This run uses the ASAP7 PDK with modified .lib files. The gates' delay, capacitance and power values were changed, so the results differ from those of the original ASAP7. The other PDK files (.lef, .gds, wire RC) are unchanged.

$ cat config.mk
export PLATFORM = asap7
export DESIGN_NAME = mini_cpu_exec
export DESIGN_NICKNAME = d
export VERILOG_FILES = /design/src/rtl/mini_cpu_pkg.sv /design/src/rtl/mini_cpu_mul.sv /design/src/rtl/mini_cpu_exec.sv
export SDC_FILE = /design/constraint.sdc
export NUM_CORES = 1
export LEC_CHECK = 0
export BC_NLDM_LIB_FILES = /design/modified/asap7sc7p5t_AO_RVT_FF_nldm_211120.lib /design/modified/asap7sc7p5t_INVBUF_RVT_FF_nldm_220122.lib /design/modified/asap7sc7p5t_OA_RVT_FF_nldm_211120.lib /design/modified/asap7sc7p5t_SIMPLE_RVT_FF_nldm_211120.lib /design/modified/asap7sc7p5t_SEQ_RVT_FF_nldm_220123.lib
export BUFFER_PORTS_ARGS = -buffer_cell BUFx4_ASAP7_75t_R
export CAP_MARGIN = 10
export CORE_MARGIN = 1
export CORE_UTILIZATION = 25
export CORNER = BC
export CTS_CLUSTER_SIZE = 14
export DETAILED_ROUTE_END_ITERATION = 8
export HOLD_SLACK_MARGIN = 10.0
export PLACE_DENSITY = 0.48
export SLEW_MARGIN = 20
export SYNTH_ARGS = -nofsm -noshare
export SYNTH_HDL_FRONTEND = slang
export SYNTH_SLANG_ARGS = --single-unit
$ cat constraint.sdc
# times in ps, capacitances in fF
create_clock -name clk -period 640 [get_ports clk]
set_input_delay 32 -clock clk [delete_from_list [all_inputs] [get_ports clk]]
set_output_delay 32 -clock clk [all_outputs]
set_load 2 [all_outputs]
$ cat src/rtl/mini_cpu_pkg.sv
// Shared definitions for the mini CPU executor and the LCD driver:
// opcodes, FSM encoding, instruction field positions and data width.
package mini_cpu_pkg;

    localparam int DATA_W  = 16;
    localparam int INSTR_W = 18;
    localparam int NREGS   = 16;

    localparam int OP_LSB  = 15;
    localparam int RD_LSB  = 11;
    localparam int RS1_LSB = 7;
    localparam int RS2_LSB = 3;
    localparam int IMM7_W  = 7;
    localparam int IMM11_W = 11;

    localparam logic [2:0] OP_LOAD    = 3'd0;
    localparam logic [2:0] OP_ADD     = 3'd1;
    localparam logic [2:0] OP_ADDI    = 3'd2;
    localparam logic [2:0] OP_SUB     = 3'd3;
    localparam logic [2:0] OP_SUBI    = 3'd4;
    localparam logic [2:0] OP_MUL     = 3'd5;
    localparam logic [2:0] OP_CLEAR   = 3'd6;
    localparam logic [2:0] OP_DISPLAY = 3'd7;

    typedef enum logic [2:0] {
        S_IDLE,
        S_DECODE,
        S_EXEC,
        S_MUL_WAIT,
        S_REPORT
    } state_t;

endpackage

$ cat src/rtl/mini_cpu_mul.sv
// Iterative shift-add multiplier, one partial product per cycle.
// Keeps only the low W bits of the product.
module mini_cpu_mul
    import mini_cpu_pkg::*;
#(
    parameter int W      = DATA_W,
    parameter int CYCLES = W
) (
    input  logic         clk,
    input  logic         reset,
    input  logic         start,
    input  logic [W-1:0] a,
    input  logic [W-1:0] b,
    output logic         done,
    output logic [W-1:0] product
);

    localparam int CNT_W = $clog2(CYCLES + 1);

    logic [W-1:0]     acc;
    logic [W-1:0]     mcand;
    logic [W-1:0]     mplier;
    logic [CNT_W-1:0] cnt;
    logic             run;

    // The start edge already folds in bit 0, so done lands after CYCLES edges.
    always_ff @(posedge clk or posedge reset) begin
        if (reset) begin
            acc    <= '0;
            mcand  <= '0;
            mplier <= '0;
            cnt    <= '0;
            run    <= 1'b0;
            done   <= 1'b0;
        end else begin
            done <= 1'b0;
            if (start) begin
                acc    <= b[0] ? a : '0;
                mcand  <= a << 1;
                mplier <= b >> 1;
                cnt    <= CNT_W'(CYCLES - 1);
                run    <= 1'b1;
            end else if (run) begin
                if (mplier[0])
                    acc <= acc + mcand;
                mcand  <= mcand << 1;
                mplier <= mplier >> 1;
                cnt    <= cnt - 1'b1;
                if (cnt == CNT_W'(1)) begin
                    run  <= 1'b0;
                    done <= 1'b1;
                end
            end
        end
    end

    assign product = acc;

endmodule

$ cat src/rtl/mini_cpu_exec.sv
// Register file plus multi-cycle executor feeding the LCD driver.
// Define MINI_CPU_MUL_EN to build the iterative multiplier for MUL.
module mini_cpu_exec
    import mini_cpu_pkg::*;
#(
    parameter int DATA_W     = 16,
    parameter int MUL_CYCLES = 16
) (
    input  logic              clk,
    input  logic              reset,
    input  logic              power_en,
    input  logic              send_strobe,
    input  logic [17:0]       instr,
    output logic [3:0]        result_opcode,
    output logic [3:0]        result_dest,
    output logic [DATA_W-1:0] result_value,
    output logic              result_valid,
    output logic              busy
);

    // Empty block exists only to flag an invalid configuration.
    if (MUL_CYCLES != DATA_W) begin : g_mul_cycles_ne_data_w
    end

    state_t              state;
    logic [INSTR_W-1:0]  ir;
    logic [DATA_W-1:0]   regs [NREGS];
    logic [DATA_W-1:0]   opa;
    logic [DATA_W-1:0]   opb;
    logic [DATA_W-1:0]   res_q;
    logic [3:0]          dest_q;
    logic [DATA_W-1:0]   alu;

    logic [2:0]          op;
    logic [3:0]          rd;
    logic [3:0]          rs1;
    logic [3:0]          rs2;
    logic [DATA_W-1:0]   imm7;
    logic [DATA_W-1:0]   imm11;

    assign op    = ir[OP_LSB +: 3];
    assign rd    = ir[RD_LSB +: 4];
    assign rs1   = ir[RS1_LSB +: 4];
    assign rs2   = ir[RS2_LSB +: 4];
    assign imm7  = {{(DATA_W-IMM7_W){ir[IMM7_W-1]}},
                    ir[IMM7_W-1:0]};
    assign imm11 = {{(DATA_W-IMM11_W){ir[IMM11_W-1]}},
                    ir[IMM11_W-1:0]};

    assign busy = (state != S_IDLE);

    always_comb begin
        alu = '0;
        case (op)
            OP_LOAD:           alu = opa;
            OP_ADD, OP_ADDI:   alu = opa + opb;
            OP_SUB, OP_SUBI:   alu = opa - opb;
            OP_DISPLAY:        alu = opa;
            default:           alu = '0;
        endcase
    end

`ifdef MINI_CPU_MUL_EN
    logic              mul_done;
    logic [DATA_W-1:0] mul_p;

    mini_cpu_mul #(
        .W      (DATA_W),
        .CYCLES (MUL_CYCLES)
    ) u_mul (
        .clk     (clk),
        .reset   (reset),
        .start   (state == S_EXEC && op == OP_MUL),
        .a       (opa),
        .b       (opb),
        .done    (mul_done),
        .product (mul_p)
    );
`endif

    always_ff @(posedge clk or posedge reset) begin
        if (reset) begin
            state         <= S_IDLE;
            ir            <= '0;
            opa           <= '0;
            opb           <= '0;
            res_q         <= '0;
            dest_q        <= '0;
            result_opcode <= '0;
            result_dest   <= '0;
            result_value  <= '0;
            result_valid  <= 1'b0;
            for (int i = 0; i < NREGS; i++)
                regs[i] <= '0;
        end else begin
            result_valid <= 1'b0;
            // Power loss abandons the instruction; registers are kept.
            if (state != S_IDLE && !power_en) begin
                state <= S_IDLE;
            end else begin
                unique case (state)
                    S_IDLE: begin
                        if (send_strobe && power_en) begin
                            ir    <= instr;
                            state <= S_DECODE;
                        end
                    end
                    S_DECODE: begin
                        if (op == OP_LOAD)
                            opa <= imm11;
                        else if (op == OP_DISPLAY)
                            opa <= regs[rd];
                        else
                            opa <= regs[rs1];
                        if (op == OP_ADDI || op == OP_SUBI)
                            opb <= imm7;
                        else
                            opb <= regs[rs2];
                        state <= S_EXEC;
                    end
                    S_EXEC: begin
                        res_q  <= alu;
                        dest_q <= (op == OP_CLEAR) ? 4'd0 : rd;
                        if (op == OP_CLEAR) begin
                            for (int i = 0; i < NREGS; i++)
                                regs[i] <= '0;
                        end else if (op <= OP_SUBI) begin
                            regs[rd] <= alu;
                        end
`ifdef MINI_CPU_MUL_EN
                        state <= (op == OP_MUL) ? S_MUL_WAIT
                                                : S_REPORT;
`else
                        state <= S_REPORT;
`endif
                    end
                    S_MUL_WAIT: begin
`ifdef MINI_CPU_MUL_EN
                        if (mul_done) begin
                            regs[rd] <= mul_p;
                            res_q    <= mul_p;
                            state    <= S_REPORT;
                        end
`else
                        state <= S_IDLE;
`endif
                    end
                    S_REPORT: begin
                        result_opcode <= {1'b0, op};
                        result_dest   <= dest_q;
                        result_value  <= res_q;
                        result_valid  <= 1'b1;
                        state         <= S_IDLE;
                    end
                    default: state <= S_IDLE;
                endcase
            end
        end
    end

endmodule

$ cat asap7_excerpts/config.mk
# Excerpt of asap7/config.mk
# The design's config.mk overrides what is set with ?=.
export DONT_USE_CELLS          = *x1p*_ASAP7* *xp*_ASAP7*
export DONT_USE_CELLS          += SDF* ICG*
export MIN_ROUTING_LAYER       ?= M2
export MIN_CLK_ROUTING_LAYER   ?= M4
export MAX_ROUTING_LAYER       ?= M7
$ cat asap7_excerpts/tech.lef
# Excerpt of asap7/lef/asap7_tech_1x_201209.lef
LAYER M2
  TYPE ROUTING ;
  DIRECTION HORIZONTAL ;
  WIDTH 0.018 ;
  PITCH 0.045 0.036 ;
END M2
LAYER M3
  TYPE ROUTING ;
  DIRECTION VERTICAL ;
  PITCH 0.036 ;
  WIDTH 0.018 ;
END M3
LAYER M4
  TYPE ROUTING ;
  DIRECTION HORIZONTAL ;
  PITCH 0.048 ;
  WIDTH 0.024 ;
END M4
LAYER M5
  TYPE ROUTING ;
  DIRECTION VERTICAL ;
  PITCH 0.048 ;
  WIDTH 0.024 ;
END M5
LAYER M6
  TYPE ROUTING ;
  DIRECTION HORIZONTAL ;
  PITCH 0.064 ;
  WIDTH 0.032 ;
END M6
LAYER M7
  TYPE ROUTING ;
  DIRECTION VERTICAL ;
  PITCH 0.064 ;
  WIDTH 0.032 ;
  TYPE ROUTING ;
  DIRECTION VERTICAL ;
END M7
# Excerpt of asap7/lef/asap7sc7p5t_28_R_1x_220121a.lef
SITE asap7sc7p5t
  CLASS CORE ;
  SIZE 0.054 BY 0.270 ;
END asap7sc7p5t
$ cat asap7_excerpts/setRC.tcl
# Excerpt of asap7/setRC.tcl
# kohm/um and fF/um, for estimates until the routed wires are extracted.
set_layer_rc -layer M2 -resistance 4.62311E-02 -capacitance 1.84542E-01
set_layer_rc -layer M3 -resistance 3.63251E-02 -capacitance 1.53955E-01
set_layer_rc -layer M4 -resistance 2.03083E-02 -capacitance 1.89434E-01
set_layer_rc -layer M5 -resistance 1.93005E-02 -capacitance 1.71593E-01
set_layer_rc -layer M6 -resistance 1.18619E-02 -capacitance 1.76146E-01
set_layer_rc -layer M7 -resistance 1.25311E-02 -capacitance 1.47030E-01
set_wire_rc -signal -resistance 3.23151E-02 -capacitance 1.73323E-01
set_wire_rc -clock -resistance 5.13971E-02 -capacitance 1.44549E-01
$ cat asap7_excerpts/modified/cells.lib
/* modified .lib (not the original values) */
/* An excerpt, not the whole library; the values are the modified ones that the flow read. Cells:
   for some kinds of gate, the type with the most instances after synthesis (run 1). It also covers
   part of the worst setup path after synthesis (run 1). Some of that path's arcs have their delay
   table, with only the index points near the path's slews and loads. Of an arc's conditions, only
   those that set its delay on the path are kept. Further tables are examples, with their first few
   index points only. All files have the units and conditions of the first. Everything else is left
   out. */
/* /design/modified/asap7sc7p5t_AO_RVT_FF_nldm_211120.lib (modified) */
library (asap7sc7p5t_AO_RVT_FF_nldm_211120) {
  delay_model : table_lookup;
  capacitive_load_unit (1,ff);
  leakage_power_unit : "1pW";
  time_unit : "1ps";
  voltage_unit : "1V";
  nom_voltage : 0.77;
  lu_table_template (delay_template_7x7_x1) {
    variable_1 : input_net_transition;
    variable_2 : total_output_net_capacitance;
  }
  cell (AO211x2_ASAP7_75t_R) {
    area : 0.23328;
    pin (Y) {
      direction : output;
      function : "(A1 * A2) + (B) + (C)";
      timing () {
        related_pin : "A2";
        timing_sense : positive_unate;
        timing_type : combinational;
        cell_fall (delay_template_7x7_x1) {
          index_1 ("5, 10");
          index_2 ("1.44, 2.88");
          values ( \
            "12.8877, 14.7549", \
            "13.6772, 15.539" \
          );
        }
      }
    }
    pin (A1) {
      direction : input;
      capacitance : 1.16888;
    }
    pin (A2) {
      direction : input;
      capacitance : 1.10762;
    }
    pin (B) {
      direction : input;
      capacitance : 1.05743;
    }
    pin (C) {
      direction : input;
      capacitance : 1.10456;
    }
  }
  cell (AO21x1_ASAP7_75t_R) {
    area : 0.08748;
    leakage_power () {
      value : 59.0509;
    }
    pin (Y) {
      direction : output;
      function : "(A1 * A2) + (B)";
    }
    pin (A1) {
      direction : input;
      capacitance : 0.725409;
    }
    pin (A2) {
      direction : input;
      capacitance : 0.741982;
    }
    pin (B) {
      direction : input;
      capacitance : 0.742322;
    }
  }
}
/* /design/modified/asap7sc7p5t_INVBUF_RVT_FF_nldm_220122.lib (modified) */
library (asap7sc7p5t_INVBUF_RVT_FF_nldm_211120) {
  lu_table_template (delay_template_7x7_x1) {
    variable_1 : input_net_transition;
    variable_2 : total_output_net_capacitance;
  }
  cell (BUFx2_ASAP7_75t_R) {
    area : 0.0729;
    leakage_power () {
      value : 42.6195;
    }
    pin (Y) {
      direction : output;
      function : "A";
      timing () {
        related_pin : "A";
        timing_sense : positive_unate;
        timing_type : combinational;
        cell_rise (delay_template_7x7_x1) {
          index_1 ("5, 10, 20, 40");
          index_2 ("5.76, 11.52");
          values ( \
            "18.477, 25.9266", \
            "19.9541, 27.4023", \
            "22.5537, 30.0009", \
            "26.1991, 33.7173" \
          );
        }
      }
    }
    pin (A) {
      direction : input;
      capacitance : 0.594353;
    }
  }
  cell (INVx1_ASAP7_75t_R) {
    area : 0.04374;
    leakage_power () {
      value : 31.3116;
    }
    pin (Y) {
      direction : output;
      function : "!A";
      timing () {
        related_pin : "A";
        timing_sense : negative_unate;
        timing_type : combinational;
        cell_rise (delay_template_7x7_x1) {
          index_1 ("5, 10");
          index_2 ("0.72, 1.44");
          values ( \
            "3.34624, 4.6186", \
            "4.2985, 5.70207" \
          );
        }
      }
    }
    pin (A) {
      direction : input;
      capacitance : 0.957202;
    }
  }
}
/* /design/modified/asap7sc7p5t_OA_RVT_FF_nldm_211120.lib (modified) */
library (asap7sc7p5t_OA_RVT_FF_nldm_211120) {
  lu_table_template (delay_template_7x7_x1) {
    variable_1 : input_net_transition;
    variable_2 : total_output_net_capacitance;
  }
  power_lut_template (power_template_7x7_x1) {
    variable_1 : input_transition_time;
    variable_2 : total_output_net_capacitance;
  }
  cell (OA211x2_ASAP7_75t_R) {
    area : 0.11664;
    leakage_power () {
      value : 64.8233;
    }
    pin (Y) {
      direction : output;
      function : "(A1 * B * C) + (A2 * B * C)";
      internal_power () {
        related_pin : "C";
        when : "(!A1 * A2 * B)";
        rise_power (power_template_7x7_x1) {
          index_1 ("5, 10");
          index_2 ("1.44, 2.88");
          values ( \
            "0.183822, 0.188627", \
            "0.182117, 0.18676" \
          );
        }
      }
    }
    pin (A1) {
      direction : input;
      capacitance : 0.714339;
    }
    pin (A2) {
      direction : input;
      capacitance : 0.752953;
    }
    pin (B) {
      direction : input;
      capacitance : 0.576862;
    }
    pin (C) {
      direction : input;
      capacitance : 0.590385;
    }
  }
  cell (OA21x2_ASAP7_75t_R) {
    area : 0.10206;
    pin (Y) {
      direction : output;
      function : "(A1 * B) + (A2 * B)";
      timing () {
        related_pin : "A2";
        timing_sense : positive_unate;
        timing_type : combinational;
        cell_rise (delay_template_7x7_x1) {
          index_1 ("5, 10, 20, 40");
          index_2 ("1.44, 2.88");
          values ( \
            "10.9543, 12.7827", \
            "11.9467, 13.7748", \
            "13.9095, 15.7329", \
            "16.595, 18.4659" \
          );
        }
      }
    }
    pin (A1) {
      direction : input;
      capacitance : 0.816231;
    }
    pin (A2) {
      direction : input;
      capacitance : 0.856007;
    }
    pin (B) {
      direction : input;
      capacitance : 0.839944;
    }
  }
}
/* /design/modified/asap7sc7p5t_SIMPLE_RVT_FF_nldm_211120.lib (modified) */
library (asap7sc7p5t_SIMPLE_RVT_FF_nldm_250407) {
  lu_table_template (delay_template_7x7) {
    variable_1 : input_net_transition;
    variable_2 : total_output_net_capacitance;
  }
  power_lut_template (power_template_7x7) {
    variable_1 : input_transition_time;
    variable_2 : total_output_net_capacitance;
  }
  cell (AND3x1_ASAP7_75t_R) {
    area : 0.08748;
    cell_leakage_power : 31.5963;
    leakage_power () {
      value : 31.5963;
    }
    pin (Y) {
      direction : output;
      function : "(A * B * C)";
      timing () {
        related_pin : "A";
        timing_sense : positive_unate;
        timing_type : combinational;
        cell_rise (delay_template_7x7) {
          index_1 ("5, 10, 20");
          index_2 ("0.72, 1.44, 2.88");
          values ( \
            "14.912, 17.3356, 21.474", \
            "16.1008, 18.5109, 22.6429", \
            "18.4573, 20.8801, 25.0251" \
          );
        }
      }
    }
    pin (A) {
      direction : input;
      capacitance : 0.620656;
    }
    pin (B) {
      direction : input;
      capacitance : 0.581825;
    }
    pin (C) {
      direction : input;
      capacitance : 0.613146;
    }
  }
  cell (FAx1_ASAP7_75t_R) {
    area : 0.20412;
    pin (CON) {
      direction : output;
      function : "(!A * !B) + (!A * !CI) + (!B * !CI)";
      timing () {
        related_pin : "CI";
        timing_sense : negative_unate;
        timing_type : combinational;
        when : "(!A * B)";
        cell_rise (delay_template_7x7) {
          index_1 ("5, 10");
          index_2 ("1.44, 2.88");
          values ( \
            "11.9763, 17.2005", \
            "12.9772, 18.2388" \
          );
        }
      }
    }
    pin (SN) {
      direction : output;
      function : "(A * B * !CI) + (A * !B * CI) + (!A * B * CI) + (!A * !B * !CI)";
    }
    pin (A) {
      direction : input;
      capacitance : 2.34977;
    }
    pin (B) {
      direction : input;
      capacitance : 2.57828;
    }
    pin (CI) {
      direction : input;
      capacitance : 1.89898;
    }
  }
  cell (MAJx2_ASAP7_75t_R) {
    area : 0.13122;
    cell_leakage_power : 92.6681;
    leakage_power () {
      value : 92.6681;
    }
    pin (Y) {
      direction : output;
      function : "(A * B) + (A * C) + (B * C)";
    }
    pin (A) {
      direction : input;
      capacitance : 0.759102;
    }
    pin (B) {
      direction : input;
      capacitance : 1.4383;
    }
    pin (C) {
      direction : input;
      capacitance : 1.23862;
    }
  }
  cell (NAND2x1_ASAP7_75t_R) {
    area : 0.08748;
    cell_leakage_power : 40.8928;
    leakage_power () {
      value : 40.8928;
    }
    pin (Y) {
      direction : output;
      function : "(!A) + (!B)";
      timing () {
        related_pin : "A";
        timing_sense : negative_unate;
        timing_type : combinational;
        cell_rise (delay_template_7x7) {
          index_1 ("5, 10, 20");
          index_2 ("0.72, 1.44");
          values ( \
            "7.21209, 9.0742", \
            "8.7364, 10.6096", \
            "11.4337, 13.6625" \
          );
        }
      }
      internal_power () {
        related_pin : "B";
        rise_power (power_template_7x7) {
          index_1 ("5, 10, 20");
          index_2 ("0.72, 1.44");
          values ( \
            "0.155395, 0.169897", \
            "0.14173, 0.154312", \
            "0.136898, 0.144425" \
          );
        }
      }
    }
    pin (A) {
      direction : input;
      capacitance : 1.52136;
    }
    pin (B) {
      direction : input;
      capacitance : 1.52358;
    }
  }
  cell (NOR2x1_ASAP7_75t_R) {
    area : 0.08748;
    cell_leakage_power : 28.4412;
    leakage_power () {
      value : 28.4412;
    }
    pin (Y) {
      direction : output;
      function : "(!A * !B)";
      timing () {
        related_pin : "A";
        timing_sense : negative_unate;
        timing_type : combinational;
        cell_rise (delay_template_7x7) {
          index_1 ("5, 10, 20");
          index_2 ("0.72, 1.44, 2.88");
          values ( \
            "3.77544, 4.82658, 6.88248", \
            "4.45359, 5.53828, 7.60447", \
            "5.32726, 6.62052, 8.91638" \
          );
        }
      }
    }
    pin (A) {
      direction : input;
      capacitance : 1.10033;
    }
    pin (B) {
      direction : input;
      capacitance : 1.11523;
    }
  }
  cell (OR3x1_ASAP7_75t_R) {
    area : 0.08748;
    cell_leakage_power : 34.9472;
    leakage_power () {
      value : 34.9472;
    }
    pin (Y) {
      direction : output;
      function : "(A) + (B) + (C)";
    }
    pin (A) {
      direction : input;
      capacitance : 0.889025;
    }
    pin (B) {
      direction : input;
      capacitance : 0.833934;
    }
    pin (C) {
      direction : input;
      capacitance : 0.878924;
    }
  }
  cell (OR4x1_ASAP7_75t_R) {
    area : 0.10206;
    pin (Y) {
      direction : output;
      function : "(A) + (B) + (C) + (D)";
      timing () {
        related_pin : "D";
        timing_sense : positive_unate;
        timing_type : combinational;
        cell_fall (delay_template_7x7) {
          index_1 ("10, 20");
          index_2 ("1.44, 2.88");
          values ( \
            "18.3632, 21.3255", \
            "19.3171, 22.2793" \
          );
        }
      }
    }
    pin (A) {
      direction : input;
      capacitance : 0.893425;
    }
    pin (B) {
      direction : input;
      capacitance : 0.834557;
    }
    pin (C) {
      direction : input;
      capacitance : 0.832774;
    }
    pin (D) {
      direction : input;
      capacitance : 0.857402;
    }
  }
  cell (TIEHIx1_ASAP7_75t_R) {
    area : 0.04374;
    cell_leakage_power : 0.415126;
    leakage_power () {
      value : 0.415126;
    }
    pin (H) {
      direction : output;
      function : "1";
    }
  }
  cell (XNOR2x2_ASAP7_75t_R) {
    area : 0.16038;
    cell_leakage_power : 123.492;
    leakage_power () {
      value : 123.492;
    }
    pin (Y) {
      direction : output;
      function : "(A * B) + (!A * !B)";
      timing () {
        related_pin : "A";
        timing_sense : non_unate;
        timing_type : combinational;
        cell_rise (delay_template_7x7) {
          index_1 ("5, 10");
          index_2 ("1.44, 2.88, 5.76");
          values ( \
            "16.7956, 18.6322, 21.9295", \
            "17.7315, 19.5724, 22.8665" \
          );
        }
      }
    }
    pin (A) {
      direction : input;
      capacitance : 1.53678;
    }
    pin (B) {
      direction : input;
      capacitance : 1.44036;
    }
  }
}
/* /design/modified/asap7sc7p5t_SEQ_RVT_FF_nldm_220123.lib (modified) */
library (asap7sc7p5t_SEQ_RVT_FF_nldm_220123) {
  lu_table_template (delay_template_7x7) {
    variable_1 : input_net_transition;
    variable_2 : total_output_net_capacitance;
  }
  power_lut_template (passive_power_template_7x1) {
    variable_1 : input_transition_time;
  }
  cell (DFFASRHQNx1_ASAP7_75t_R) {
    area : 0.37908;
    leakage_power () {
      value : 154.444;
    }
    pin (QN) {
      direction : output;
      function : "IQN";
      timing () {
        related_pin : "CLK";
        timing_sense : non_unate;
        timing_type : rising_edge;
        cell_rise (delay_template_7x7) {
          index_1 ("5, 10");
          index_2 ("0.72, 1.44");
          values ( \
            "24.7524, 27.1188", \
            "25.7675, 28.1407" \
          );
        }
      }
    }
    pin (CLK) {
      direction : input;
      capacitance : 0.548436;
      internal_power () {
        when : "(!D * !RESETN * !SETN * !QN)";
        rise_power (passive_power_template_7x1) {
          index_1 ("5, 10");
          values ( \
            "0.183975, 0.181313" \
          );
        }
      }
    }
    pin (D) {
      direction : input;
      capacitance : 0.679538;
    }
    pin (RESETN) {
      direction : input;
      capacitance : 0.875171;
    }
    pin (SETN) {
      direction : input;
      capacitance : 1.26926;
    }
    ff (IQN,IQNN) {
      clear : "!SETN";
      clocked_on : "CLK";
      next_state : "!D";
      preset : "!RESETN";
    }
  }
}
The following results are with the modified .lib, not the original.
# [The excerpt's cells in the synthesized netlist (run 1)]
[synth_cell_usage] lib_cell="NAND2x1" n=436 total_area_um2=38.141
[synth_cell_usage] lib_cell="OA211x2" n=402 total_area_um2=46.889
[synth_cell_usage] lib_cell="BUFx2" n=357 total_area_um2=26.025
[synth_cell_usage] lib_cell="DFFASRHQNx1" n=353 total_area_um2=133.815
[synth_cell_usage] lib_cell="OR3x1" n=316 total_area_um2=27.644
[synth_cell_usage] lib_cell="INVx1" n=298 total_area_um2=13.035
[synth_cell_usage] lib_cell="AO21x1" n=208 total_area_um2=18.196
[synth_cell_usage] lib_cell="AND3x1" n=195 total_area_um2=17.059
[synth_cell_usage] lib_cell="OA21x2" n=110 total_area_um2=11.227
[synth_cell_usage] lib_cell="NOR2x1" n=40 total_area_um2=3.499
[synth_cell_usage] lib_cell="XNOR2x2" n=38 total_area_um2=6.094
[synth_cell_usage] lib_cell="OR4x1" n=9 total_area_um2=0.919
[synth_cell_usage] lib_cell="MAJx2" n=4 total_area_um2=0.525
[synth_cell_usage] lib_cell="AO211x2" n=3 total_area_um2=0.700
[synth_cell_usage] lib_cell="FAx1" n=1 total_area_um2=0.204
[synth_cell_usage] lib_cell="TIEHIx1" n=1 total_area_um2=0.044
[synth_cell_usage] lib_cell="other types (35)" n=404 total_area_um2=46.671
[synth_cell_usage] lib_cell="all cells" n=3175 total_area_um2=390.686

# [Cell delays on the worst setup path before layout (run 1)]
# No wires, ideal clock.
[synth_launch] path_type="flip-flop to flip-flop" launch_clk_at_ps=0.0
[synth_arcs] lib_cell="DFFASRHQNx1" arc="CLK to QN" edge_in_out="rise to rise" input_slew_ps=0.0 fanout=1 output_load_fF=1.12 cell_delay_ps=25.1 t_out_ps=25.1
[synth_arcs] lib_cell="BUFx4f" arc="A to Y" edge_in_out="rise to rise" input_slew_ps=10.9 fanout=9 output_load_fF=6.64 cell_delay_ps=16.3 t_out_ps=41.4
[synth_arcs] lib_cell="BUFx3" arc="A to Y" edge_in_out="rise to rise" input_slew_ps=12.6 fanout=10 output_load_fF=8.54 cell_delay_ps=20.1 t_out_ps=61.5
[synth_arcs] lib_cell="BUFx2" arc="A to Y" edge_in_out="rise to rise" input_slew_ps=19.4 fanout=10 output_load_fF=10.33 cell_delay_ps=28.3 t_out_ps=89.8
[synth_arcs] lib_cell="AO21x1" arc="A1 to Y" edge_in_out="rise to rise" input_slew_ps=32.1 fanout=1 output_load_fF=1.44 cell_delay_ps=13.6 t_out_ps=103.4
[synth_arcs] lib_cell="XNOR2x2" arc="B to Y" edge_in_out="rise to fall" input_slew_ps=9.2 fanout=1 output_load_fF=1.90 cell_delay_ps=21.4 t_out_ps=124.8
[synth_arcs] lib_cell="FAx1" arc="CI to CON" edge_in_out="fall to rise" input_slew_ps=7.9 fanout=3 output_load_fF=2.83 cell_delay_ps=17.6 t_out_ps=142.4
[synth_arcs] lib_cell="AO22x1" arc="A2 to Y" edge_in_out="rise to rise" input_slew_ps=33.9 fanout=1 output_load_fF=1.29 cell_delay_ps=18.9 t_out_ps=161.3
[synth_arcs] lib_cell="AOI22x1" arc="B1 to Y" edge_in_out="rise to fall" input_slew_ps=9.6 fanout=2 output_load_fF=1.97 cell_delay_ps=8.0 t_out_ps=169.3
[synth_arcs] lib_cell="OR4x1" arc="D to Y" edge_in_out="fall to fall" input_slew_ps=14.0 fanout=2 output_load_fF=1.66 cell_delay_ps=19.2 t_out_ps=188.5
[synth_arcs] lib_cell="AO211x2" arc="A2 to Y" edge_in_out="fall to fall" input_slew_ps=9.3 fanout=2 output_load_fF=1.33 cell_delay_ps=13.4 t_out_ps=201.9
[synth_arcs] lib_cell="OA211x2" arc="B to Y" edge_in_out="fall to fall" input_slew_ps=5.6 fanout=2 output_load_fF=2.02 cell_delay_ps=19.4 t_out_ps=221.3
[synth_arcs] lib_cell="OA211x2" arc="A1 to Y" edge_in_out="fall to fall" input_slew_ps=9.2 fanout=1 output_load_fF=1.54 cell_delay_ps=16.8 t_out_ps=238.2
[synth_arcs] lib_cell="XNOR2x2" arc="A to Y" edge_in_out="fall to rise" input_slew_ps=8.3 fanout=1 output_load_fF=0.76 cell_delay_ps=16.5 t_out_ps=254.7
[synth_arcs] lib_cell="AO22x2" arc="B2 to Y" edge_in_out="rise to rise" input_slew_ps=5.6 fanout=8 output_load_fF=5.79 cell_delay_ps=17.4 t_out_ps=272.1
[synth_arcs] lib_cell="BUFx3" arc="A to Y" edge_in_out="rise to rise" input_slew_ps=16.5 fanout=10 output_load_fF=7.52 cell_delay_ps=20.2 t_out_ps=292.4
[synth_arcs] lib_cell="OA21x2" arc="A2 to Y" edge_in_out="rise to rise" input_slew_ps=17.5 fanout=1 output_load_fF=0.68 cell_delay_ps=12.5 t_out_ps=304.8
[synth_path_end] arrival_time_ps=304.8 t_required_ps=630.2 slack_ps=325.4

The following results are with the modified .lib, not the original.
==> impl_metrics.json, run 1 <==
{
  "n_antenna_cell": 0,
  "p_per_area_nw_per_um2": 11200,
  "ys_top_cells_by_count": "436 x NAND2x1, 402 x OA211x2, 357 x BUFx2, 353 x DFFASRHQNx1, 316 x OR3x1",
  "synth_cell_types": 51,
  "hold_viol_final": 0,
  "hold_ws_ps": 16.54,
  "max_freq_mhz": 2479,
  "ios": 48,
  "synth_area_leaders": "DFFASRHQNx1 34%, OA211x2 12%, NAND2x1 9.8%, OR3x1 7.1%, BUFx2 6.7%",
  "final.setup_skew_ps": 11.63,
  "yosysTopAreaCellShare": 0.3425,
  "cts_resized": 0,
  "drt-vias-per-instance": 8.721,
  "drv_cap": 0,
  "tns_ps": 0,
  "path_clk_slew_ps": 11,
  "drc": 0,
  "clock_latency_ps": 82,
  "synth.largest_area_cell": "DFFASRHQNx1",
  "crit_type": "flop to flop",
  "place_area_um2": 397.4,
  "dr.pass1.iters": 5,
  "maxSlewHeadroom": 0.2262,
  "timing.final.crit_share": 0.6303,
  "cts-root-buf": "BUFx8",
  "die_w_um": 41.53,
  "place_congestion": 0.5819,
  "nets": 3373,
  "critPathMaxFanout": 34,
  "grt_first_pass_wirelength_mm": 18.27,
  "synth_area_um2": 390.7,
  "tritoncts": "built",
  "drive_above_1_share": 0.2614,
  "ys_ff_latch": 353,
  "avgSynthCellArea_um2": 0.1231,
  "cp.required_ps": 704,
  "ir_worst_vdd_mv": 5.489,
  "die_y_um": 41.53,
  "p_leak_nw": 149.3,
  "track_usage": 0.08878,
  "htreeDepth": 1,
  "yosysSeqAreaShare": 0.3425,
  "cts_buffers": 29,
  "clock-sinks": 353,
  "crit_chain": "NAND2x1 -> OR3x1 -> INVx1 -> OA21x2 -> AND3x1 -> NAND2x1 -> AND3x1 -> AO21x1",
  "initial_core_util": 0.2511,
  "status": "finished clean",
  "start_kind": "flop",
  "synth_ff_type": "DFFASRHQNx1",
  "post_drt_wl_per_cell_um": 3.561,
  "synth_warnings": 1,
  "fin_area_um2": 414.6,
  "setup_violations": 0,
  "drt-total-wl_mm": 13.24,
  "min_period_ps": 403.4,
  "io_buffers": 46,
  "hold_path_class": "input pin to flop",
  "critPathCaptureType": "flop",
  "syn2layout_area_growth_pct": 6.109,
  "critPathSlowestCell": "NAND2x1",
  "route.vias.total": 32416,
  "hpwl_mm": 8.263,
  "tightest_slew_ps": 247.6,
  "max-clock-path-buffers": 3,
  "gr-total-overflow": 0,
  "report.final.slew_viol_count": 0,
  "rows": 146,
  "synth_most_common_cell": "NAND2x1",
  "core_um2": 1556,
  "rsz0062_at_grt": "false",
  "syn_inst": 3175,
  "grt_max_degree": 98,
  "ant_nets": 0,
  "postSynth.asyncResetShare": 1.000,
  "max_stage_delay_ps": 91,
  "die-area_um2": 1725,
  "arrival_ps": 467,
  "grt_pass1_vias": 26133,
  "drt_iter0_drc": 820
}
[worst max-delay path: cells and delay by family (launching register included)]
kind,cells,cell delay (ps)
compound gates,2,35
buf+inv,1,51
flops,1,33
simple gates,5,240
[stage by stage]
stage / total power, mW / worst slack [ps] / util / cells
after floorplan: 3.540 / 116.2 / - / 3527
after global placement: 3.899 / 250.9 / 0.2548 / 3589
after detailed placement: 3.902 / 250.2 / 0.2554 / 3592
after CTS: 4.615 / 248.3 / 0.2654 / 3712
after global routing: 4.798 / 231.2 / 0.2664 / 3717
final: 4.642 / 236.6 / 0.2664 / 3717
[placed cells by master, fill, tap and decap left out, types with 3 or more instances in the layout]
master / instances
NAND2x1: 436
OA211x2: 402
DFFASRHQNx1: 353
TIEHIx1: 353
OR3x1: 316
INVx1: 297
AO21x1: 208
AND3x1: 195
OAI21x1: 171
OA21x2: 110
BUFx2: 89
AND2x2: 52
BUFx4: 46
NOR2x1: 40
XNOR2x2: 38
BUFx16f: 33
AO32x1: 25
AOI21x1: 20
OR2x2: 19
AND4x1: 19
BUFx3: 19
BUFx6f: 15
XOR2x2: 10
OR4x1: 9
AO21x2: 8
AO221x1: 7
AOI22x1: 6
OA22x2: 5
NAND3x1: 4
MAJx2: 4
AO22x1: 3
AO211x2: 3
OR5x1: 3
BUFx8: 3
[report_power, final]
group          internal, mW  switching [mW]  total, mW
Combinational         0.990            1.89       2.88
Sequential            0.615           0.461       1.08
Clock                 0.339           0.347      0.686
[flip-flops by register name, indices dropped and copies added, names as in the netlist]
name           cells
opb               16
result_value      16
regs             256
state              3
result_dest        4
res_q             16
ir                18
opa               16
dest_q             4
result_opcode      3
result_valid       1
[what timing repair did]
action / CTS / global route
setup buffers: 0 / 0
hold buffers: 88 / 0
endpoints found under the hold margin: 96 / 0
[cells by family after synthesis]
logic type / Yosys count / share of synthesized area
adder cells (fa/ha/maj): 5 / 0.001866
flip-flops: 353 / 0.3425
other: 2 / 0.0002239
AO/OA/AOI/OAI: 980 / 0.2768
XOR/XNOR: 48 / 0.01970
AND/OR/NAND/NOR: 1105 / 0.2515
buffers and inverters: 682 / 0.1074
[path summary, 6_finish.rpt]
| check | from | end | slack [ps] | cells past startpoint |
|---|---|---|---|---|
| max in group asynchronous | reset | regs[100]$_DFFE_PP0P_ | 477 | 6 |
| worst min-delay path | instr[15] | ir[15]$_DFFE_PP0P_ | 17 | 6 |
| min in group asynchronous | reset | regs[205]$_DFFE_PP0P_ | 25 | 5 |
| worst min register to register | res_q[6]$_DFFE_PP0P_ | result_value[6]$_DFFE_PP0P_ | 31 | 2 |
| worst max-delay path | state[2]$_DFFE_PP0P_ | regs[61]$_DFFE_PP0P_ | 237 | 8 |
| worst max register to register | state[2]$_DFFE_PP0P_ | regs[61]$_DFFE_PP0P_ | 237 | 8 |
[routing by layer]
layer / track usage / wire length, um / up-vias
M1: - / - / 10918
M2: 0.2230 / 5499 / 19319
M3: 0.1778 / 6338 / 2057
M4: 0.02215 / 1250 / 122
M5: 0.008732 / 150 / 0
M6: 0 / 0 / 0
M7: 0 / 0 / -
[cell type report]
| cell class | count | area [um^2] |
|---|---|---|
| Clock inverter | 2 | 0.2333 |
| Timing Repair Buffer | 176 | 17.47 |
| Tie cell | 354 | 15.48 |
| Multi-Input combinational cell | 2138 | 214.9 |
| Fill cell | 7262 | 1142 |
| Inverter | 298 | 13.08 |
| Sequential cell | 353 | 133.8 |
| Clock buffer | 30 | 8.938 |
| Tap cell | 366 | 10.67 |
Power figures use the tool's default switching activity.
==> run 2: changes to the inputs <==
- ABC_AREA: unset -> 1
- clock period: 640 -> 380 ps (I/O delays scaled with it)
The following results are with the modified .lib, not the original.
==> run 2 against run 1 <==
Net effect: clock power increased by 66%; critical endpoint unchanged; maximum frequency rose by 40%; global-route usage decreased by 0.43 points; critical path depth up 12; via count is 11% lower.
==> impl_metrics.json, run 2 <==
{
  "status": "finished clean",
  "clock_power_share": 0.178,
  "gr-total-overflow": 0,
  "grt_max_degree": 127,
  "yosysSeqAreaShare": 0.3626,
  "tns_ps": 0,
  "ys_ff_latch": 353,
  "r2r_start": "ir[15]$_DFFE_PP0P_",
  "hpwl_mm": 7.824,
  "ios": 48,
  "seqPwrFrac": 0.210,
  "synth.largest_area_cell": "DFFASRHQNx1",
  "start_kind": "flop",
  "synth_xor_area_frac": 0.003951,
  "crit_type": "flop to flop",
  "rsz0062_at_grt": "false",
  "report.final.slew_viol_count": 0,
  "tightest_slew_ps": 256.2,
  "post-route-util": 0.2768,
  "cpMostUsedCell": "NOR2x1",
  "grt_first_pass_wirelength_mm": 16.62,
  "p_switching_mw": 3.895,
  "path_clk_slew_ps": 11,
  "p_leak_nw": 132.1,
  "postSynth.asyncResetShare": 1.000,
  "tritoncts": "built",
  "drt-vias-per-instance": 8.012,
  "synth_cell_types": 43,
  "n_antenna_cell": 0,
  "max_stage_delay_ps": 46,
  "cts_buffers": 29,
  "hold_viol_final": 0,
  "ant_nets": 0,
  "ir_worst_vdd_mv": 5.374,
  "instances_no_fill": 3608,
  "post-place-ws_ps": 105.7,
  "synth_area_leaders": "DFFASRHQNx1 36%, AO21x1 15%, NOR2x1 5.0%, INVx1 5.0%, AO22x1 4.9%",
  "fin_area_um2": 404.1,
  "core_um2": 1460,
  "drc": 0,
  "critPathCaptureType": "flop",
  "rows": 141,
  "power.total_mw": 6.434,
  "maxSlewHeadroom": 0.1995,
  "critPathMaxFanout": 22,
  "die_y_um": 40.42,
  "clock_latency_ps": 77,
  "hold_path_class": "input pin to asynchronous set/reset pin",
  "drv_cap": 0,
  "htreeDepth": 1,
  "reg2reg_depth": 20,
  "synth_ff_type": "DFFASRHQNx1",
  "dr.pass1.iters": 4,
  "clock-sinks": 353,
  "syn2layout_area_growth_pct": 9.498,
  "die-area_um2": 1634,
  "final_common_cell": "AO21x1",
  "place_congestion": 0.5804,
  "timing.final.crit_share": 0.7583,
  "max-clock-path-buffers": 3,
  "syn_inst": 2902,
  "largest_reg_flops": 256,
  "die_w_um": 40.42,
  "fin_ws_ps": 91.84,
  "initial_core_util": 0.2528,
  "max_freq_mhz": 3470,
  "avgSynthCellArea_um2": 0.1272,
  "synth_comb_area_leader": "compound AO/OA/AOI/OAI gates",
  "critPathSlowestCell": "DFFASRHQNx1",
  "final.setup_skew_ps": 8.495,
  "grt_pass1_vias": 24575,
  "synth-compound-area-share": 0.3628,
  "arrival_ps": 355,
  "swShare": 0.6054,
  "dp.cells": 3475,
  "post_drt_wl_per_cell_um": 3.269,
  "io_buffers": 46,
  "drt_iter0_drc": 611,
  "yosysTopAreaCellShare": 0.3626,
  "top_regs": "regs x256, ir x18",
  "p_per_area_nw_per_um2": 15920,
  "synth_area_um2": 369.0,
  "pwr-share-comb": 0.612,
  "largest-register": "regs",
  "cts-root-buf": "BUFx8",
  "route.vias.total": 28909,
  "crit_chain": "INVx3 -> NOR3x1 -> NOR2x2 -> INVx5 -> NOR2x2 -> NOR2x1 -> NOR2x1 -> NOR2x1 -> NOR2x2 -> INVx2 -> NOR2x1 -> INVx1 -> NOR3x1 -> NOR2x2 -> NOR2x1 -> NOR3x1 -> NOR2x1 -> AOI21x1 -> BUFx3 -> OAI21x1",
  "synth_most_common_cell": "AO21x1",
  "synthAdderAreaFrac": 0.0009087,
  "final_cell_mix": "653 x AO21x1, 417 x INVx1, 353 x DFFASRHQNx1, 353 x TIEHIx1, 212 x NOR2x1",
  "p_int_mw": 2.539,
  "drt-total-wl_mm": 11.79,
  "r2r-end": "regs[61]$_DFFE_PP0P_",
  "nets": 3279,
  "place_area_um2": 386.9,
  "reg2reg_slack_ps": 92,
  "setup_violations": 0,
  "min_period_ps": 288.2,
  "cp.required_ps": 447,
  "synth_warnings": 1,
  "drive_above_1_share": 0.1413,
  "cts_resized": 0,
  "track_usage": 0.08450,
  "synth_simple_gate_area_share": 0.1652,
  "ys_top_cells_by_count": "653 x AO21x1, 420 x INVx1, 353 x DFFASRHQNx1, 212 x NOR2x1, 209 x BUFx2",
  "hold_ws_ps": 13.96
}
run 2: changes by cell type in the layout (fill, tap and decap cells not counted), sizes merged, moves of 116 or more:
cell	change
OA211	-386
NAND2	-278
AO22	+133
NOR2	+215
AO21	+437
AND3	-116
INV	+133
OR3	-306
run 2: final cells by class:
| class | instances | area, um^2 |
|---|---|---|
| Clock buffer | 29 | 8.865 |
| Clock inverter | 1 | 0.3208 |
| Fill cell | 6700 | 1056 |
| Inverter | 433 | 19.33 |
| Multi-Input combinational cell | 1876 | 196.6 |
| Sequential cell | 353 | 133.8 |
| Tap cell | 353 | 10.29 |
| Tie cell | 354 | 15.48 |
| Timing Repair Buffer | 209 | 19.35 |
run 2: cell families after synthesis:
logic type | Yosys count
adders and majority gates | 2
other | 2
buffers and inverters | 671
AOI/OAI and AO/OA | 1254
and+or+nand+nor | 611
xor gates and xnor gates | 9
DFF | 353
run 2: timing repair:
| action | 4_1_cts | 5_1_grt |
|---|---|---|
| setup buffers | 0 | 0 |
| hold endpoints to repair | 136 | 0 |
| hold buffers | 101 | 0 |
run 2: routing by layer:
metal / vias up / routed length, um / track usage
M7: - / 0 / 0
M6: 0 / 0 / 0
M5: 0 / 161 / 0.009462
M4: 136 / 1014 / 0.01640
M3: 1714 / 5815 / 0.1754
M2: 16867 / 4801 / 0.2085
M1: 10192 / - / -
run 2: how the worst max path moves through the flow:
stage | start | to | slack [ps] | cells past startpoint
4_1_cts | ir[15]$_DFFE_PP0P_ | regs[61]$_DFFE_PP0P_ | 98 | 20
5_1_grt | ir[15]$_DFFE_PP0P_ | regs[61]$_DFFE_PP0P_ | 84 | 20
6_report | ir[15]$_DFFE_PP0P_ | regs[61]$_DFFE_PP0P_ | 92 | 20
3_3_place_gp | ir[15]$_DFFE_PP0P_ | regs[61]$_DFFE_PP0P_ | 106 | 20
3_5_place_dp | ir[15]$_DFFE_PP0P_ | regs[45]$_DFFE_PP0P_ | 106 | 20
2_1_floorplan | reset | dest_q[0]$_DFFE_PP0P_ | 117 | 1
run 2: critical path, delay by kind of cell, from the launching register on:
kind / cells / cell delay, ps
AND/OR/NAND/NOR: 13 / 96
flip-flops: 1 / 46
buffers and inverters: 5 / 67
AO/OA/AOI/OAI: 2 / 40
run 2: power groups by stage:
stage	combinational [mW]	sequential [mW]	clock, mW
4_1_cts	3.92	1.35	1.16
6_report	3.94	1.35	1.14
3_5_place_dp	3.88	1.36	0
3_3_place_gp	3.88	1.36	0
5_1_grt	4.10	1.37	1.20
2_1_floorplan	3.50	1.24	0
==> run 3: changes to the inputs <==
- clock period: 380 -> 275 ps (I/O delays scaled with it)
The following results are with the modified .lib, not the original.
==> run 3 against run 2 <==
Net effect: sequential power up 35%; largest power group unchanged; sequential share of layout area down 0.75 points; worst setup slack worse by 78 ps; largest cell class unchanged; wire length up 2.1%; critical endpoint is now regs[190]$_DFFE_PP0P_.
==> impl_metrics.json, run 3 (synthesis results as in run 2) <==
{
  "fin_ws_ps": 13.82,
  "wl_m4_mm": 1.040,
  "drv_cap": 0,
  "p_int_mw": 3.722,
  "p_leak_nw": 136.8,
  "htreeDepth": 1,
  "drt-vias-per-instance": 8.036,
  "final_common_cell": "AO21x1",
  "cts_buffers": 29,
  "drc": 0,
  "die-area_um2": 1634,
  "route.vias.total": 29797,
  "dr.pass1.iters": 4,
  "io_buffers": 46,
  "rows": 141,
  "initial_core_util": 0.2528,
  "die_y_um": 40.42,
  "post_drt_wl_per_cell_um": 3.247,
  "p_switching_mw": 5.491,
  "timing.final.crit_share": 0.9497,
  "critPathSlowestCell": "DFFASRHQNx1",
  "min_period_ps": 261.2,
  "clock_latency_ps": 78,
  "top_regs": "regs x256, ir x18",
  "drt-total-wl_mm": 12.04,
  "largest-register": "regs",
  "r2r_start": "ir[15]$_DFFE_PP0P_",
  "report.final.slew_viol_count": 0,
  "power.total_mw": 9.214,
  "drive_above_1_share": 0.1669,
  "hold_viol_final": 0,
  "track_usage": 0.08614,
  "largest_reg_flops": 256,
  "nets": 3378,
  "m2_length_mm": 4.910,
  "start_kind": "flop",
  "p_per_area_nw_per_um2": 22290,
  "critPathMaxFanout": 9,
  "final_cell_mix": "653 x AO21x1, 417 x INVx1, 353 x DFFASRHQNx1, 353 x TIEHIx1, 212 x NOR2x1",
  "rsz0062_at_grt": "false",
  "gr-total-overflow": 0,
  "maxSlewHeadroom": 0.4439,
  "tightest_slew_ps": 178.0,
  "tns_ps": 0,
  "crit_type": "flop to flop",
  "place_area_um2": 395.8,
  "crit_chain": "INVx3 -> NOR3x1 -> NOR2x2 -> BUFx3 -> NOR2x1 -> AOI21x1 -> INVx1 -> FAx1 -> OAI21x1 -> NOR2x2 -> NOR2x2 -> NOR2x2 -> NOR2x2 -> NOR2x2 -> INVx3 -> NOR2x2 -> NOR3x1 -> NOR2x1 -> AOI21x1 -> BUFx6f -> OAI21x1",
  "hold_path_class": "input pin to flop",
  "pwr-share-comb": 0.631,
  "cts-root-buf": "BUFx8",
  "grt_first_pass_wirelength_mm": 16.97,
  "ant_nets": 0,
  "clock_power_share": 0.172,
  "ios": 48,
  "tritoncts": "built",
  "arrival_ps": 322,
  "setup_violations": 0,
  "min-delay-start": "send_strobe",
  "cp-startpoint": "ir[15]$_DFFE_PP0P_",
  "fin_area_um2": 413.4,
  "postCtsSetupRepairBufs": 0,
  "critPathCaptureType": "flop",
  "path_clk_slew_ps": 11,
  "core_um2": 1460,
  "syn2layout_area_growth_pct": 12.03,
  "cp.required_ps": 336,
  "wl_m3_mm": 5.925,
  "max-clock-path-buffers": 3,
  "max_stage_delay_ps": 38,
  "post-place-ws_ps": 26.51,
  "n_antenna_cell": 0,
  "fillCellCount": 6830,
  "seqPwrFrac": 0.197,
  "max_freq_mhz": 3829,
  "grt_pass1_vias": 25114,
  "die_w_um": 40.42,
  "final.setup_skew_ps": 9.699,
  "post-route-util": 0.2832,
  "grt_max_degree": 68,
  "status": "finished clean",
  "clock-sinks": 353,
  "drt_iter0_drc": 552,
  "ir_worst_vdd_mv": 6.426,
  "place_congestion": 0.5903,
  "hpwl_mm": 8.559,
  "swShare": 0.5960,
  "cpMostUsedCell": "NOR2x2"
}
-- run 3: cell count changes in the layout (fill, tap and decap cells not counted) --
cell	previous run	this run
BUFx12f	1	0
BUFx16f	29	26
BUFx2	101	118
BUFx3	41	95
BUFx6f	17	50
CKINVDCx5p33	1	0
INVx6	0	1
-- run 3: worst paths after layout --
| kind | to | slack, ps | cells after the start |
|---|---|---|---|
| max reg2reg | regs[190]$_DFFE_PP0P_ | 14 | 21 |
| min in group asynchronous | regs[10]$_DFFE_PP0P_ | 27 | 7 |
| max | regs[190]$_DFFE_PP0P_ | 14 | 21 |
| min | state[0]$_DFFE_PP0P_ | 20 | 4 |
| max in group asynchronous | regs[1]$_DFFE_PP0P_ | 126 | 9 |
| min reg2reg | opb[15]$_DFFE_PP0P_ | 29 | 1 |
-- run 3: power groups by stage --
stage,logic (mW),clock network [mW],registers [mW]
after floorplan,4.84,0,1.72
after global placement,5.72,0,1.83
after detailed placement,5.72,0,1.83
after CTS,5.78,1.61,1.82
after global routing,6.03,1.67,1.85
final,5.81,1.58,1.82
-- run 3: layout make-up --
type                    instances  area (um^2)  share of cell area
repair buffers                308        28.82             0.06972
well taps                     353        10.29             0.02490
clock buffers                  30        8.938             0.02162
tie cells                     354        15.48             0.03745
multi-input cells            1876        196.6              0.4756
clock inverters                 1       0.1166           0.0002821
flip-flops and latches        353        133.8              0.3237
inverters                     433        19.33             0.04676
-- run 3: worst max-delay path, delay by kind of cell (launching register included) --
kind,cells,cell delay [ps]
compound gates,4,46
fa+ha+maj,1,18
buf+inv,5,56
flops,1,38
simple gates,11,64
-- run 3: through the flow --
step	hold WS [ps]	instances
final	20.23	3708
after global routing	17.69	3708
after CTS	11.68	3708
after detailed placement	29.20	3560
after global placement	28.91	3560
after floorplan	16.70	3254
-- run 3: timing repair --
item | in CTS | in global routing
hold buffers | 117 | 0
endpoints found under the hold margin | 351 | 0
gates resized for setup | 0 | 0
setup endpoints to repair | 0 | 0
-- run 3: per-layer routing --
| layer | GRT usage | vias up | part of all wire |
|---|---|---|---|
| M7 | 0 | - | 0 |
| M6 | 0 | 0 | 0.00025 |
| M5 | 0.008631 | 2 | 0.013 |
| M4 | 0.01516 | 139 | 0.086 |
| M3 | 0.1796 | 1821 | 0.49 |
| M2 | 0.2140 | 17444 | 0.41 |
| M1 | - | 10391 | - |
